`src/rtl/i3c_bus_input_filter.sv`:
```
// SCL/SDA pad conditioning: synchroniser, spike filter, edge/START/STOP/idle detect.
// Optional statistics counters are enabled with the I3C_BUS_FILTER_STATS_EN macro.
module i3c_bus_input_filter #(
    parameter int unsigned SyncStages     = 2,
    parameter int unsigned FilterCntWidth = 4,
    parameter int unsigned IdleCntWidth   = 12,
    parameter int unsigned StatCntWidth   = 16
) (
    input  logic                      clk_i,
    input  logic                      rst_ni,
    input  logic                      scl_i,
    input  logic                      sda_i,
    input  logic                      filter_en_i,
    input  logic [FilterCntWidth-1:0] filter_cycles_i,
    input  logic [IdleCntWidth-1:0]   idle_cycles_i,
`ifdef I3C_BUS_FILTER_STATS_EN
    input  logic                      stats_clr_i,
    output logic [StatCntWidth-1:0]   start_cnt_o,
    output logic [StatCntWidth-1:0]   stop_cnt_o,
    output logic [StatCntWidth-1:0]   glitch_cnt_o,
`endif
    output logic                      scl_o,
    output logic                      sda_o,
    output logic                      scl_posedge_o,
    output logic                      scl_negedge_o,
    output logic                      start_det_o,
    output logic                      stop_det_o,
    output logic                      bus_idle_o
);

    logic [SyncStages-1:0]          scl_sync_q;
    logic [SyncStages-1:0]          scl_sync_d;
    logic [SyncStages-1:0]          sda_sync_q;
    logic [SyncStages-1:0]          sda_sync_d;
    logic [1:0]                     s_lvl;
    logic [1:0]                     out_q;
    logic [1:0]                     out_d;
    logic [1:0][FilterCntWidth-1:0] cnt_q;
    logic [1:0][FilterCntWidth-1:0] cnt_d;
    logic [1:0]                     prev_q;
    logic [1:0]                     prev_d;
    logic [IdleCntWidth-1:0]        idle_cnt_q;
    logic [IdleCntWidth-1:0]        idle_cnt_d;
    logic                           bus_idle_q;
    logic                           bus_idle_d;

    // Index 0 is SCL, index 1 is SDA throughout.
    assign scl_sync_d = {scl_sync_q[SyncStages-2:0], scl_i};
    assign sda_sync_d = {sda_sync_q[SyncStages-2:0], sda_i};
    assign s_lvl      = {sda_sync_q[SyncStages-1], scl_sync_q[SyncStages-1]};

    always_comb begin
        out_d = out_q;
        cnt_d = '0;
        for (int i = 0; i < 2; i++) begin
            if (!filter_en_i) begin
                out_d[i] = s_lvl[i];
            end else if (s_lvl[i] != out_q[i]) begin
                if (cnt_q[i] >= filter_cycles_i) begin
                    out_d[i] = s_lvl[i];
                end else begin
                    cnt_d[i] = cnt_q[i] + 1'b1;
                end
            end
        end
    end

    assign prev_d = out_q;

    assign scl_o         = out_q[0];
    assign sda_o         = out_q[1];
    assign scl_posedge_o = out_q[0] & ~prev_q[0];
    assign scl_negedge_o = ~out_q[0] & prev_q[0];
    assign start_det_o   = out_q[0] & prev_q[0] & ~out_q[1] & prev_q[1];
    assign stop_det_o    = out_q[0] & prev_q[0] & out_q[1] & ~prev_q[1];
    assign bus_idle_o    = bus_idle_q;

    // Counter saturates once the threshold is met so idle stays latched.
    always_comb begin
        idle_cnt_d = idle_cnt_q;
        bus_idle_d = bus_idle_q;
        if (!(out_q[0] & out_q[1])) begin
            idle_cnt_d = '0;
            bus_idle_d = 1'b0;
        end else if (idle_cnt_q >= idle_cycles_i) begin
            bus_idle_d = 1'b1;
        end else begin
            idle_cnt_d = idle_cnt_q + 1'b1;
        end
    end

    always_ff @(posedge clk_i) begin
        if (!rst_ni) begin
            scl_sync_q <= '1;
            sda_sync_q <= '1;
            out_q      <= 2'b11;
            cnt_q      <= '0;
            prev_q     <= 2'b11;
            idle_cnt_q <= '0;
            bus_idle_q <= 1'b0;
        end else begin
            scl_sync_q <= scl_sync_d;
            sda_sync_q <= sda_sync_d;
            out_q      <= out_d;
            cnt_q      <= cnt_d;
            prev_q     <= prev_d;
            idle_cnt_q <= idle_cnt_d;
            bus_idle_q <= bus_idle_d;
        end
    end

`ifdef I3C_BUS_FILTER_STATS_EN
    localparam logic [StatCntWidth-1:0] StatMax = '1;

    logic [1:0]              reject;
    logic [1:0]              glitch_inc;
    logic [StatCntWidth-1:0] start_cnt_q;
    logic [StatCntWidth-1:0] start_cnt_d;
    logic [StatCntWidth-1:0] stop_cnt_q;
    logic [StatCntWidth-1:0] stop_cnt_d;
    logic [StatCntWidth-1:0] glitch_cnt_q;
    logic [StatCntWidth-1:0] glitch_cnt_d;

    // A spike was rejected when a pending count collapses back to the output level.
    assign reject[0]  = (cnt_q[0] != '0) && (s_lvl[0] == out_q[0]);
    assign reject[1]  = (cnt_q[1] != '0) && (s_lvl[1] == out_q[1]);
    assign glitch_inc = {1'b0, reject[0]} + {1'b0, reject[1]};

    always_comb begin
        start_cnt_d  = start_cnt_q;
        stop_cnt_d   = stop_cnt_q;
        glitch_cnt_d = glitch_cnt_q;
        if (stats_clr_i) begin
            start_cnt_d  = '0;
            stop_cnt_d   = '0;
            glitch_cnt_d = '0;
        end else begin
            if (start_det_o && (start_cnt_q != StatMax)) begin
                start_cnt_d = start_cnt_q + 1'b1;
            end
            if (stop_det_o && (stop_cnt_q != StatMax)) begin
                stop_cnt_d = stop_cnt_q + 1'b1;
            end
            if (glitch_cnt_q > (StatMax - StatCntWidth'(glitch_inc))) begin
                glitch_cnt_d = StatMax;
            end else begin
                glitch_cnt_d = glitch_cnt_q + StatCntWidth'(glitch_inc);
            end
        end
    end

    always_ff @(posedge clk_i) begin
        if (!rst_ni) begin
            start_cnt_q  <= '0;
            stop_cnt_q   <= '0;
            glitch_cnt_q <= '0;
        end else begin
            start_cnt_q  <= start_cnt_d;
            stop_cnt_q   <= stop_cnt_d;
            glitch_cnt_q <= glitch_cnt_d;
        end
    end

    assign start_cnt_o  = start_cnt_q;
    assign stop_cnt_o   = stop_cnt_q;
    assign glitch_cnt_o = glitch_cnt_q;
`endif

endmodule

```
`config.mk`:
```
export PLATFORM = ihp-sg13g2
export DESIGN_NAME = i3c_bus_input_filter
export DESIGN_NICKNAME = d
export VERILOG_FILES = /design/src/rtl/i3c_bus_input_filter.sv
export SDC_FILE = /design/constraint.sdc
export NUM_CORES = 1
export LEC_CHECK = 0
export ABC_CLOCK_PERIOD_IN_PS = 3050
export BUFFER_PORTS_ARGS = -buffer_cell sg13g2_buf_2
export CAP_MARGIN = 10
export CORE_MARGIN = 35
export CORE_UTILIZATION = 50
export DETAILED_ROUTE_END_ITERATION = 10
export PLACE_DENSITY = 0.73
export SYNTH_ARGS = -nofsm -noshare
export SYNTH_HDL_FRONTEND = slang
export SYNTH_SLANG_ARGS = --single-unit
```
`constraint.sdc`:
```
create_clock -name clk_i -period 3.05 [get_ports clk_i]
set_input_delay 0.61 -clock clk_i [delete_from_list [all_inputs] [get_ports clk_i]]
set_output_delay 0.61 -clock clk_i [all_outputs]
set_load 0.02 [all_outputs]
```
== Word-level counts from Yosys, hierarchy flattened ==
Index checks and enable logic that the tools add are counted.

* Memories kept: 0
* Input bits: 21
* Bits in read-only memories: 0
* RAM bits: 0
* Output and inout port bits: 7
* Word-level logic and storage cells: 48
* Register bits: 29
* Latch bits: 0

* Eq/ne operators: 6
* Multiplexer cells: 6
* Reduce and logical (&&, ||, !) cells: 5
* Order comparisons: 3
* $add $sub $neg: 3
* Div/mod/pow operators: 0
* Multipliers: 0
* Shift operators: 0
* Bitwise gates (word level): 16

{| class="wikitable"
|+ Operators with widths
! cell !! number
|-
| 12-bit by 1-bit adder with 12-bit output (second input constant) || 1
|-
| 12-bit greater-or-equal comparator || 1
|-
| 4-bit by 1-bit adder with 4-bit output (second input constant) || 2
|-
| 1-bit AND || 8
|-
| 4-bit greater-or-equal comparator || 2
|-
| 2-bit by 1-bit inequality test with 1-bit output (second input constant) || 4
|-
| 1-bit NOT || 8
|-
| 4-bit OR reduction || 2
|-
| 1-bit two-way mux || 6
|-
| 2-bit AND reduction || 3
|-
| 1-bit inequality test || 2
|}

== Longest topological paths before layout ==
Gate-level depths: netlist (run 1).

* Word-level depth: 4
* Mapped depth: 8
* Mapped depth without buffers: 6

== Least setup slack after synthesis (run 1) ==
Ideal clock, no wire load.

* Path kind: input-to-reg
* Start point: in idle_cycles_i[11]
* End point: reg idle_cnt_q[4]
* Path slack: 1528 ps
* Path buffers: 2
* Data arrival time: 1394 ps
* Stages: 8
* Setup time: 128 ps
* Cell sequence: nor2b_1 or3_1 nor4_2 a221oi_1 buf_4 buf_8 or3_1 a21oi_1

* Longest elaborated chain between the ends: 1

{| class="wikitable"
|+ RTL lines
! item !! line !! RTL
|-
| start, declared || 15 || <nowiki>input logic [IdleCntWidth-1:0] idle_cycles_i,</nowiki>
|-
| 12-bit greater-or-equal comparator || 85 || <nowiki>end else if (idle_cnt_q >= idle_cycles_i) begin</nowiki>
|-
| end signal, assigned || 107 || <nowiki>idle_cnt_q <= idle_cnt_d;</nowiki>
|-
| end, declared || 42 || <nowiki>logic [IdleCntWidth-1:0] idle_cnt_q;</nowiki>
|}

Every way passes these cells.
A chain may end at the register's enable or synchronous reset.

== Final worst setup path (run 1) ==
* Start point: in idle_cycles_i[7]
* End point: reg idle_cnt_q[2]

Same word-level chain as after synthesis.

==> results of run 1 <==
sequential cells by signal (all words and copies together), names as in the netlist:
signal	count
bus_idle_o	1
cnt_q	8
idle_cnt_q	12
out_q	2
prev_q	2
scl_sync_q	2
sda_sync_q	2
synthesized netlist by cell type, drive strengths merged:
cell type / instances
dfrbpq: 29
nand2b: 19
o21ai: 17
nor2b: 16
a21oi: 15
nor2: 15
nand2: 12
or3: 11
inv: 9
nand3: 9
a221oi: 5
buf: 5
nand4: 5
xnor2: 5
xor2: 4
and3: 2
nor3: 2
or2: 2
and2: 1
nor4: 1
or4: 1
tiehi: 1
cells by family after synthesis:
group,count (synthesis),share of synthesized area [%]
and+or+nand+nor,96,30.6
AOI/OAI and AO/OA,37,12.4
DFF,29,48.4
buffers and inverters,14,3.96
xor gates and xnor gates,9,4.45
other,1,0.247
per-layer routing:
metal | wire (µm) | vias to the layer above | part of all wire [%]
Metal5 | 0 | - | 0
Metal2 | 2890 | 585 | 55
Metal3 | 2230 | 30 | 42
Metal4 | 136 | 2 | 2.6
Metal1 | - | 767 | -
metrics by stage:
step | area, µm² | hold WS (ns) | power (mW)
finish | 3500 | 0.270 | 0.766
global route | 3500 | 0.279 | 0.791
CTS | 3500 | 0.275 | 0.772
detailed placement | 3350 | 0.267 | 0.566
global placement | 3350 | 0.255 | 0.563
floorplan | 3140 | 0.253 | 0.547
where the power goes:
group / switching (mW) / total (mW) / internal (mW)
combinational: 0.0229 / 0.0443 / 0.0213
sequential: 0.00483 / 0.517 / 0.512
clock: 0.0947 / 0.205 / 0.111
total: 0.122 / 0.766 / 0.644
path summary, 6_finish.rpt:
| check | from | endpoint | slack (ns) | depth (start not counted) |
|---|---|---|---|---|
| setup reg to reg | idle_cnt_q[9] | idle_cnt_q[2] | 1.68 | 7 |
| hold reg to reg | scl_sync_q[0] | scl_sync_q[1] | 0.27 | 1 |
| hold / removal | scl_sync_q[0] | scl_sync_q[1] | 0.27 | 1 |
| setup / recovery | idle_cycles_i[7] | idle_cnt_q[2] | 1.45 | 8 |
area by class of cell:
cell class	count	area, µm²	share of cell area (%)
clock buffer	9	131	3.73
clock inverter	3	16.3	0.467
inverter	9	49.0	1.40
multi-input combinational	142	1390	39.7
sequential	29	1420	40.6
tie	29	210	6.02
timing repair buffer	32	281	8.04
==> results.ini, run 1 <==
[cts]
tritoncts.num_buffers=9
cts_tree=done
root_buffer=buf_4
clock_path_buffers=2
clk_pin_slew_ns=0.04
clock_latency_ns=0.21
clock_sinks=29
cts_hold_buf=0
ctsResizeCount=0
htreeDepth=3
post-cts-setup-buffers=0

[synthesis]
synth_top_area_cell=dfrbpq_1
netlist_area_mm2=0.00293
synth_cells=186
netlist.area_leader.share_pct=48.4
yosysUniqueCellTypes=24
yosys-top-cells-area=dfrbpq_1 (48%), nand2b_1 (5.9%), o21ai_1 (5.3%), nor2b_1 (4.9%), or3_1 (4.8%)
seq_area_frac_synth_pct=48.4
syn_area_per_cell_um2=15.8
ys_seq_elements=29
synth_warnings=1

[timing]
tns_ns=0
maxSlewHeadroom_pct=86.8
worstMarginPinSlew_ns=0.330
fin_crit_sh_pct=52.6
period_needed_ns=1.60
max_freq_ghz=0.624
maxSlewViolCount=0
rsz0062_at_grt=no
hold_viol_final=0
drv_fanout=0
setup_violations=0
skew_ns=0.00321
setup_ws_ns=1.45

[routing]
drt_wl_total_um=5260
wl_per_cell_um=20.8
post-route-drc-count=0
firstDrtPassIters=4
drt_iter0_drc=108
ant_nets=0
vias=1384
avgViaCountPerCell=5.47

[power_and_ir_drop]
vdd.ir_drop.worst_mv=2.01
p_leak_nw=137
power.density_mw_per_mm2=219

[hold_path]
min_path_type=flip-flop to flip-flop

[global_routing]
grt_max_degree=9
grt_usage_pct=3.38
busiest_layer=Metal2
antenna_found_initial=0
overflow=0
grt_pass1_wl_um=8060
use_metal4_pct=0
grt_use_metal2_pct=8.52
grt_pass1_vias=1332
use_metal3_pct=5.31

[floorplanning]
start_util_pct=53.5
fp.dieH_um=147
row_count=19
die_w_um=147
ios=28
die-area_mm2=0.0215
taps=0
core_area_mm2=0.00548

[worst_setup_path]
crit_buf_inv=2
path_max_fanout=8
crit_path_start_kind=input port
critPathTopFamily=simple AND/OR/NAND/NOR gates
crit_arrival_ns=1.70
slowest_delay_ns=0.33
endpoint_kind=flip-flop
required_ns=3.14
crit_slowest_cell=a221oi_1
worstPathCellList=buf_2 > nand2b_1 > nand4_1 > nand3_1 > a221oi_1 > buf_1 > or3_1 > a21oi_1
path_class=input port to flip-flop

[placed_design]
dpl.hpwl_um=4300
gp_congestion=0.502
placed_cells=241
dp_slack_ns=1.22
io_buffers=27

[finish]
insertedDiodeCount=0
post-route-util_pct=63.8
drive_above_1_share_pct=14.6
fin_nets=273
layoutNonFillerInstCount=253
final_cell_mix=dfrbpq_1 (29), tiehi (29), buf_2 (27)
fillers=300
syn_to_final_growth_pct=19.2

[outcome]
status=complete, no violations

[run]
drv_cap=0

No activity file was read; power rests on OpenSTA's default activity.
==> run 2: changes to the inputs <==
ABC_AREA = 1   (was not set)
ABC_CLOCK_PERIOD_IN_PS = 1500   (was 3050)
clock period = 1.5 ns   (was 3.05 ns; I/O delays follow)
==> run 2 against run 1 <==
  * Total power rose by 100%
  * Synthesized cell count up 18%
  * Sequential cell count stayed put
  * Cell count up 14%
  * Critical path type is now flip-flop to flip-flop
  * Critical endpoint is now idle_cnt_q[3]
  * Largest cell class unchanged
  * Largest power group unchanged
==> results.ini, run 2 <==
[finish]
fillers=312  ; +4.0%
syn_to_final_growth_pct=19.9
multi_input_area_mm2=0.00137  ; -1.7%
top_register=idle_cnt_q
drive_above_1_share_pct=19.0  ; +4.4 points
mostFrequentLayoutCell=nand2_1
fin_nets=309  ; +13%
largest_reg_flops=12  ; unchanged
regArea_mm2=0.00142  ; unchanged
insertedDiodeCount=0  ; unchanged
top_regs=idle_cnt_q x12, cnt_q x8
final_cell_mix=nand2_1 (36), inv_1 (34), nor2_1 (30)
post-route-util_pct=65.2  ; +1.4 points

[cts]
cts_tree=done
htreeDepth=3  ; unchanged
clock_sinks=29  ; unchanged
root_buffer=buf_4
ctsResizeCount=0  ; unchanged
clock_path_buffers=2  ; unchanged
tritoncts.num_buffers=9  ; unchanged
clk_pin_slew_ns=0.04  ; about the same
cts_hold_buf=0  ; unchanged
clock_latency_ns=0.21  ; about the same
post-cts-setup-buffers=0  ; unchanged

[global_routing]
grt_use_metal2_pct=7.42  ; -1.1 points
overflow=0  ; unchanged
grt_max_degree=9  ; unchanged
grt_usage_pct=3.20  ; -0.18 points
grt_pass1_wl_um=7800  ; -3.2%
antenna_found_initial=0  ; unchanged
use_metal3_pct=5.56  ; +0.24 points
use_metal4_pct=0  ; unchanged
busiest_layer=Metal2
grt_pass1_vias=1411  ; +5.9%

[routing]
vias=1405  ; +1.5%
wl_per_cell_um=17.2  ; -17%
post-route-drc-count=0  ; unchanged
avgViaCountPerCell=4.86  ; -11%
ant_nets=0  ; unchanged
drt_wl_total_um=4970  ; -5.4%
drt_iter0_drc=56  ; -48%
firstDrtPassIters=4  ; unchanged

[timing]
hold_viol_final=0  ; unchanged
period_needed_ns=1.28
max_freq_ghz=0.781
skew_ns=0.00375  ; +0.000537 ns
rsz0062_at_grt=no
maxSlewHeadroom_pct=90.0  ; +3.1 points
maxSlewViolCount=0  ; unchanged
fin_crit_sh_pct=85.3
worstMarginPinSlew_ns=0.252  ; -0.0782 ns
setup_violations=0  ; unchanged
tns_ns=0  ; unchanged
fin_hold_ws_ns=0.240  ; -0.0305 ns
drv_fanout=0  ; unchanged

[hold_path]
min_path_type=input port to flip-flop
worstHoldStart=scl_i

[worst_setup_path]
crit_buf_inv=2  ; unchanged
required_ns=1.59  ; -1.55 ns
path_max_fanout=7  ; -1
crit_path_start_kind=flip-flop
worstPathCellList=inv_4 > nand2_2 > nor2b_1 > nor2_1 > nand2_1 > nand2_1 > nand2_1 > nand2_2 > nand2_2 > nand2_2 > nand2_2 > nand2_2 > buf_1 > nand2_1 > nand2_1 > nand2_1 > nor2_1
endpoint_kind=flip-flop
r2r_slack_ns=0.22  ; -1.46 ns
path_class=flip-flop to flip-flop
crit_slowest_cell=dfrbpq_1
slowest_delay_ns=0.20  ; -0.13 ns
cp-startpoint=idle_cnt_q[3]
r2r_start=idle_cnt_q[3]
crit_arrival_ns=1.37  ; -0.33 ns
critPathTopFamily=simple AND/OR/NAND/NOR gates

[synthesis]
netlist_area_mm2=0.00302  ; +2.9%
ys.flop_type=dfrbpq_1
syn_area_per_cell_um2=13.8  ; -13%
seq_area_frac_synth_pct=47.1  ; -1.4 points
yosys-top-cells-area=dfrbpq_1 (47%), nand2_1 (8.7%), nor2_1 (7.2%), inv_1 (5.6%), a21oi_1 (4.8%)
yosysMostFrequentCell=nand2_1
ys_seq_elements=29  ; unchanged
synth_cells=219  ; +18%
synthTopCellsByCount=nand2_1 (36), inv_1 (31), nor2_1 (30), dfrbpq_1 (29), a21oi_1 (16)
synth_top_area_cell=dfrbpq_1
netlist.area_leader.share_pct=47.1  ; -1.4 points
synth_warnings=1  ; unchanged
yosysUniqueCellTypes=25  ; +4.2%

[run]
drv_cap=0  ; unchanged

[floorplanning]
die_w_um=148  ; +0.75%
core_area_mm2=0.00555  ; +1.3%
start_util_pct=54.4  ; +0.87 points
ios=28  ; unchanged
fp.dieH_um=148  ; +0.75%
die-area_mm2=0.0218  ; +1.5%
row_count=19  ; unchanged
taps=0  ; unchanged

[power_and_ir_drop]
power.density_mw_per_mm2=433  ; +98%
p_leak_nw=130  ; -4.8%
vdd.ir_drop.worst_mv=3.34  ; +66%

[placed_design]
gp_congestion=0.487  ; -3.0%
io_buffers=27  ; unchanged
dpl.hpwl_um=4160  ; -3.3%

[outcome]
status=complete, no violations

## run 2: changes by cell type after synthesis, sizes merged, moves of 9 or more
cell	before	now
nand2	12	45
inv	9	35
nor2	15	32
o21ai	17	5
or3	11	0
nand2b	19	10
nor2b	16	7
## run 2: report_power, final
group          switching, mW  internal [mW]
logic                 0.0580         0.0453
clock network          0.184          0.225
registers            0.00895           1.04
total                  0.251           1.31
## run 2: cells by family (layout without fill, tap and decap cells)
group	Yosys count	count (layout)	synth area share, %
AND/OR/NAND/NOR	120	120	33.8
flip-flops	29	29	47.1
XOR/XNOR	7	7	3.37
other	1	29	0.240
buffers and inverters	36	78	7.45
AO/OA/AOI/OAI	26	26	8.11
## run 2: final cells by class
type | instances | share of cell area, %
Sequential cell | 29 | 39.2
Multi-Input combinational cell | 153 | 37.7
Timing Repair Buffer | 31 | 7.57
Tie cell | 29 | 5.81
Inverter | 35 | 5.56
Clock buffer | 9 | 3.61
Clock inverter | 3 | 0.451
## run 2: through the flow
step,cell area (µm²),setup slack [ns],power (mW),cells
2_1_floorplan,3220,0.293,1.13,247
3_3_place_gp,3470,0.0912,1.17,277
3_5_place_dp,3470,0.0823,1.17,277
4_1_cts,3620,0.210,1.58,289
6_report,3620,0.220,1.57,289
5_1_grt,3620,0.0574,1.62,289
## run 2: path summary, 6_finish.rpt
kind	depth (start not counted)	to
worst max-delay path	17	idle_cnt_q[3]
worst max register to register	17	idle_cnt_q[3]
worst min register to register	1	sda_sync_q[1]
worst min-delay path	2	scl_sync_q[0]
## run 2: routing by layer
metal   up-vias  routed length, µm  part of all wire [%]
Metal1      821                  -                     -
Metal2      579               2590                    52
Metal3        5               2360                    48
Metal4        0                 18                  0.36
Metal5        -                  0                     0
==> run 3: changes to the inputs <==
ABC_AREA = not set   (was 1)
==> run 3 against run 2 <==
  * Critical path depth fell by 10
  * Sequential power hardly changed
  * Combinational power down 12%
  * Sequential share of layout area rose by 1.3 points
  * Non-clock buffer count up 2
  * Via count rose by 1.9%
  * Register-to-register slack lost 0.07 ns
  * Count of clock-buffer cells in the layout stayed put
  * Total power shrank 1.1%
  * Critical endpoint is now idle_cnt_q[2]
  * Largest cell class unchanged
  * Highest routed layer unchanged
==> results.ini, run 3 (same netlist as run 1, synthesis figures left out) <==
[outcome]
status=complete, no violations

[finish]
fillers=297  ; -4.8%
drive_above_1_share_pct=14.6  ; -4.5 points
syn_to_final_growth_pct=19.5
largest_reg_flops=12  ; unchanged
top_register=idle_cnt_q
insertedDiodeCount=0  ; unchanged
fin_nets=274  ; -11%
layoutNonFillerInstCount=254  ; -12%
top_regs=idle_cnt_q x12, cnt_q x8
post-route-util_pct=64.0  ; -1.3 points
final_cell_mix=dfrbpq_1 (29), tiehi (29), buf_2 (27)
final_cell_area_mm2=0.00351  ; -3.2%

[cts]
tritoncts.num_buffers=9  ; unchanged
clock_path_buffers=2  ; unchanged
cts_hold_buf=0  ; unchanged
root_buffer=buf_4
clock_latency_ns=0.21  ; about the same
clock_sinks=29  ; unchanged
clk_pin_slew_ns=0.04  ; about the same
cts_tree=done
post-cts-setup-buffers=0  ; unchanged
ctsResizeCount=0  ; unchanged
htreeDepth=3  ; unchanged

[placed_design]
placed_cells=242  ; -13%
dpl_cell_area_mm2=0.00336  ; -3.3%
gp_congestion=0.503  ; +3.2%
dpl.hpwl_um=4430  ; +6.7%
io_buffers=27  ; unchanged

[power_and_ir_drop]
vdd.ir_drop.worst_mv=2.66  ; -20%
total_power_mw=1.55  ; -1.1%
p_leak_nw=137  ; +5.1%
power.density_mw_per_mm2=442  ; +2.2%

[timing]
setup_violations=0  ; unchanged
maxSlewViolCount=0  ; unchanged
worstMarginPinSlew_ns=0.283  ; +0.0313 ns
fin_crit_sh_pct=90.2  ; +4.9 points
skew_ns=0.00431  ; +0.000560 ns
period_needed_ns=1.35  ; +0.0729 ns
rsz0062_at_grt=no
tns_ns=0  ; unchanged
maxSlewHeadroom_pct=88.7  ; -1.2 points
hold_viol_final=0  ; unchanged
max_freq_ghz=0.739  ; -5.4%
drv_fanout=0  ; unchanged

[worst_setup_path]
path_class=flip-flop to flip-flop
cpMostUsedCell=or3_1
path_max_fanout=7  ; unchanged
required_ns=1.59  ; about the same
crit_path_start_kind=flip-flop
critPathTopFamily=simple AND/OR/NAND/NOR gates
crit_buf_inv=1  ; -1
worstPathCellList=nor2b_1 > or3_1 > nor4_2 > a221oi_1 > buf_1 > or3_1 > a21oi_1
slowest_delay_ns=0.24  ; +0.04 ns
crit_arrival_ns=1.44  ; +0.07 ns
crit_slowest_cell=dfrbpq_1
endpoint_kind=flip-flop

[routing]
avgViaCountPerCell=5.64  ; +16%
wl_per_cell_um=21.6  ; +26%
ant_nets=0  ; unchanged
firstDrtPassIters=4  ; unchanged
drt_wl_total_um=5500  ; +10%
post-route-drc-count=0  ; unchanged
drt_iter0_drc=73  ; +30%
vias=1432  ; +1.9%

[global_routing]
overflow=0  ; unchanged
grt_pass1_vias=1369  ; -3.0%
grt_usage_pct=3.49  ; +0.29 points
antenna_found_initial=0  ; unchanged
grt_max_degree=9  ; unchanged
grt_pass1_wl_um=8400  ; +7.6%

[floorplanning]
core_area_mm2=0.00548  ; -1.2%
taps=0  ; unchanged
ios=28  ; unchanged
start_util_pct=53.5  ; -0.87 points
fp.dieH_um=147  ; -0.75%
die_w_um=147  ; -0.75%
die-area_mm2=0.0215  ; -1.5%
row_count=19  ; unchanged

[run]
drv_cap=0  ; unchanged

[hold_path]
min_path_type=input port to flip-flop

-- run 3: cell types whose count changed in the layout (fill, tap and decap cells not counted), moves of 4 or more --
cell,before,now
nor2b_1,4,16
nand2_2,9,0
inv_1,34,12
nor2_1,30,15
o21ai_1,5,17
a22oi_1,5,0
or3_1,0,11
a221oi_1,0,5
nand2b_1,10,19
nand2_1,36,12
nor3_1,6,2
-- run 3: path summary, 6_finish.rpt --
kind                      start             to  slack, ns  depth (start not counted)
setup / recovery  idle_cnt_q[8]  idle_cnt_q[2]       0.15                          7
hold reg to reg   scl_sync_q[0]  scl_sync_q[1]       0.28                          1
hold / removal            sda_i  sda_sync_q[0]       0.24                          2
setup reg to reg  idle_cnt_q[8]  idle_cnt_q[2]       0.15                          7
-- run 3: worst reg2reg max path, delay by kind of cell, from the launching register on --
kind	cells	stage delay [ns]
AO/OA/AOI/OAI	2	0.23
flip-flops	1	0.24
AND/OR/NAND/NOR	4	0.58
buffers and inverters	1	0.17
-- run 3: power by group --
part	switching (mW)	internal (mW)	total [mW]
registers	0.0102	1.04	1.05
clock network	0.183	0.225	0.408
logic	0.0467	0.0434	0.0902
-- run 3: metal layers --
metal   up-vias  global-route usage (%)  routed length [µm]
Metal2      628                    9.09                3070
Metal1      766                       -                   -
Metal4        0                  0.0204                 148
Metal5        -                       0                   0
Metal3       38                    5.23                2280
-- run 3: area by class of cell --
class	instances	area, µm²	area share (%)
Clock inverter	3	16.3	0.466
Timing Repair Buffer	33	288	8.23
Tie cell	29	210	6.00
Sequential cell	29	1420	40.5
Multi-Input combinational cell	142	1390	39.6
Inverter	9	49.0	1.40
Clock buffer	9	131	3.73
-- run 3: stage by stage --
| step | setup WS (ns) | hold WS [ns] |
|---|---|---|
| 3_3_place_gp | 0.123 | 0.261 |
| 6_report | 0.148 | 0.244 |
| 4_1_cts | 0.155 | 0.233 |
| 2_1_floorplan | 0.288 | 0.253 |
| 5_1_grt | 0.0465 | 0.229 |
| 3_5_place_dp | 0.0339 | 0.270 |
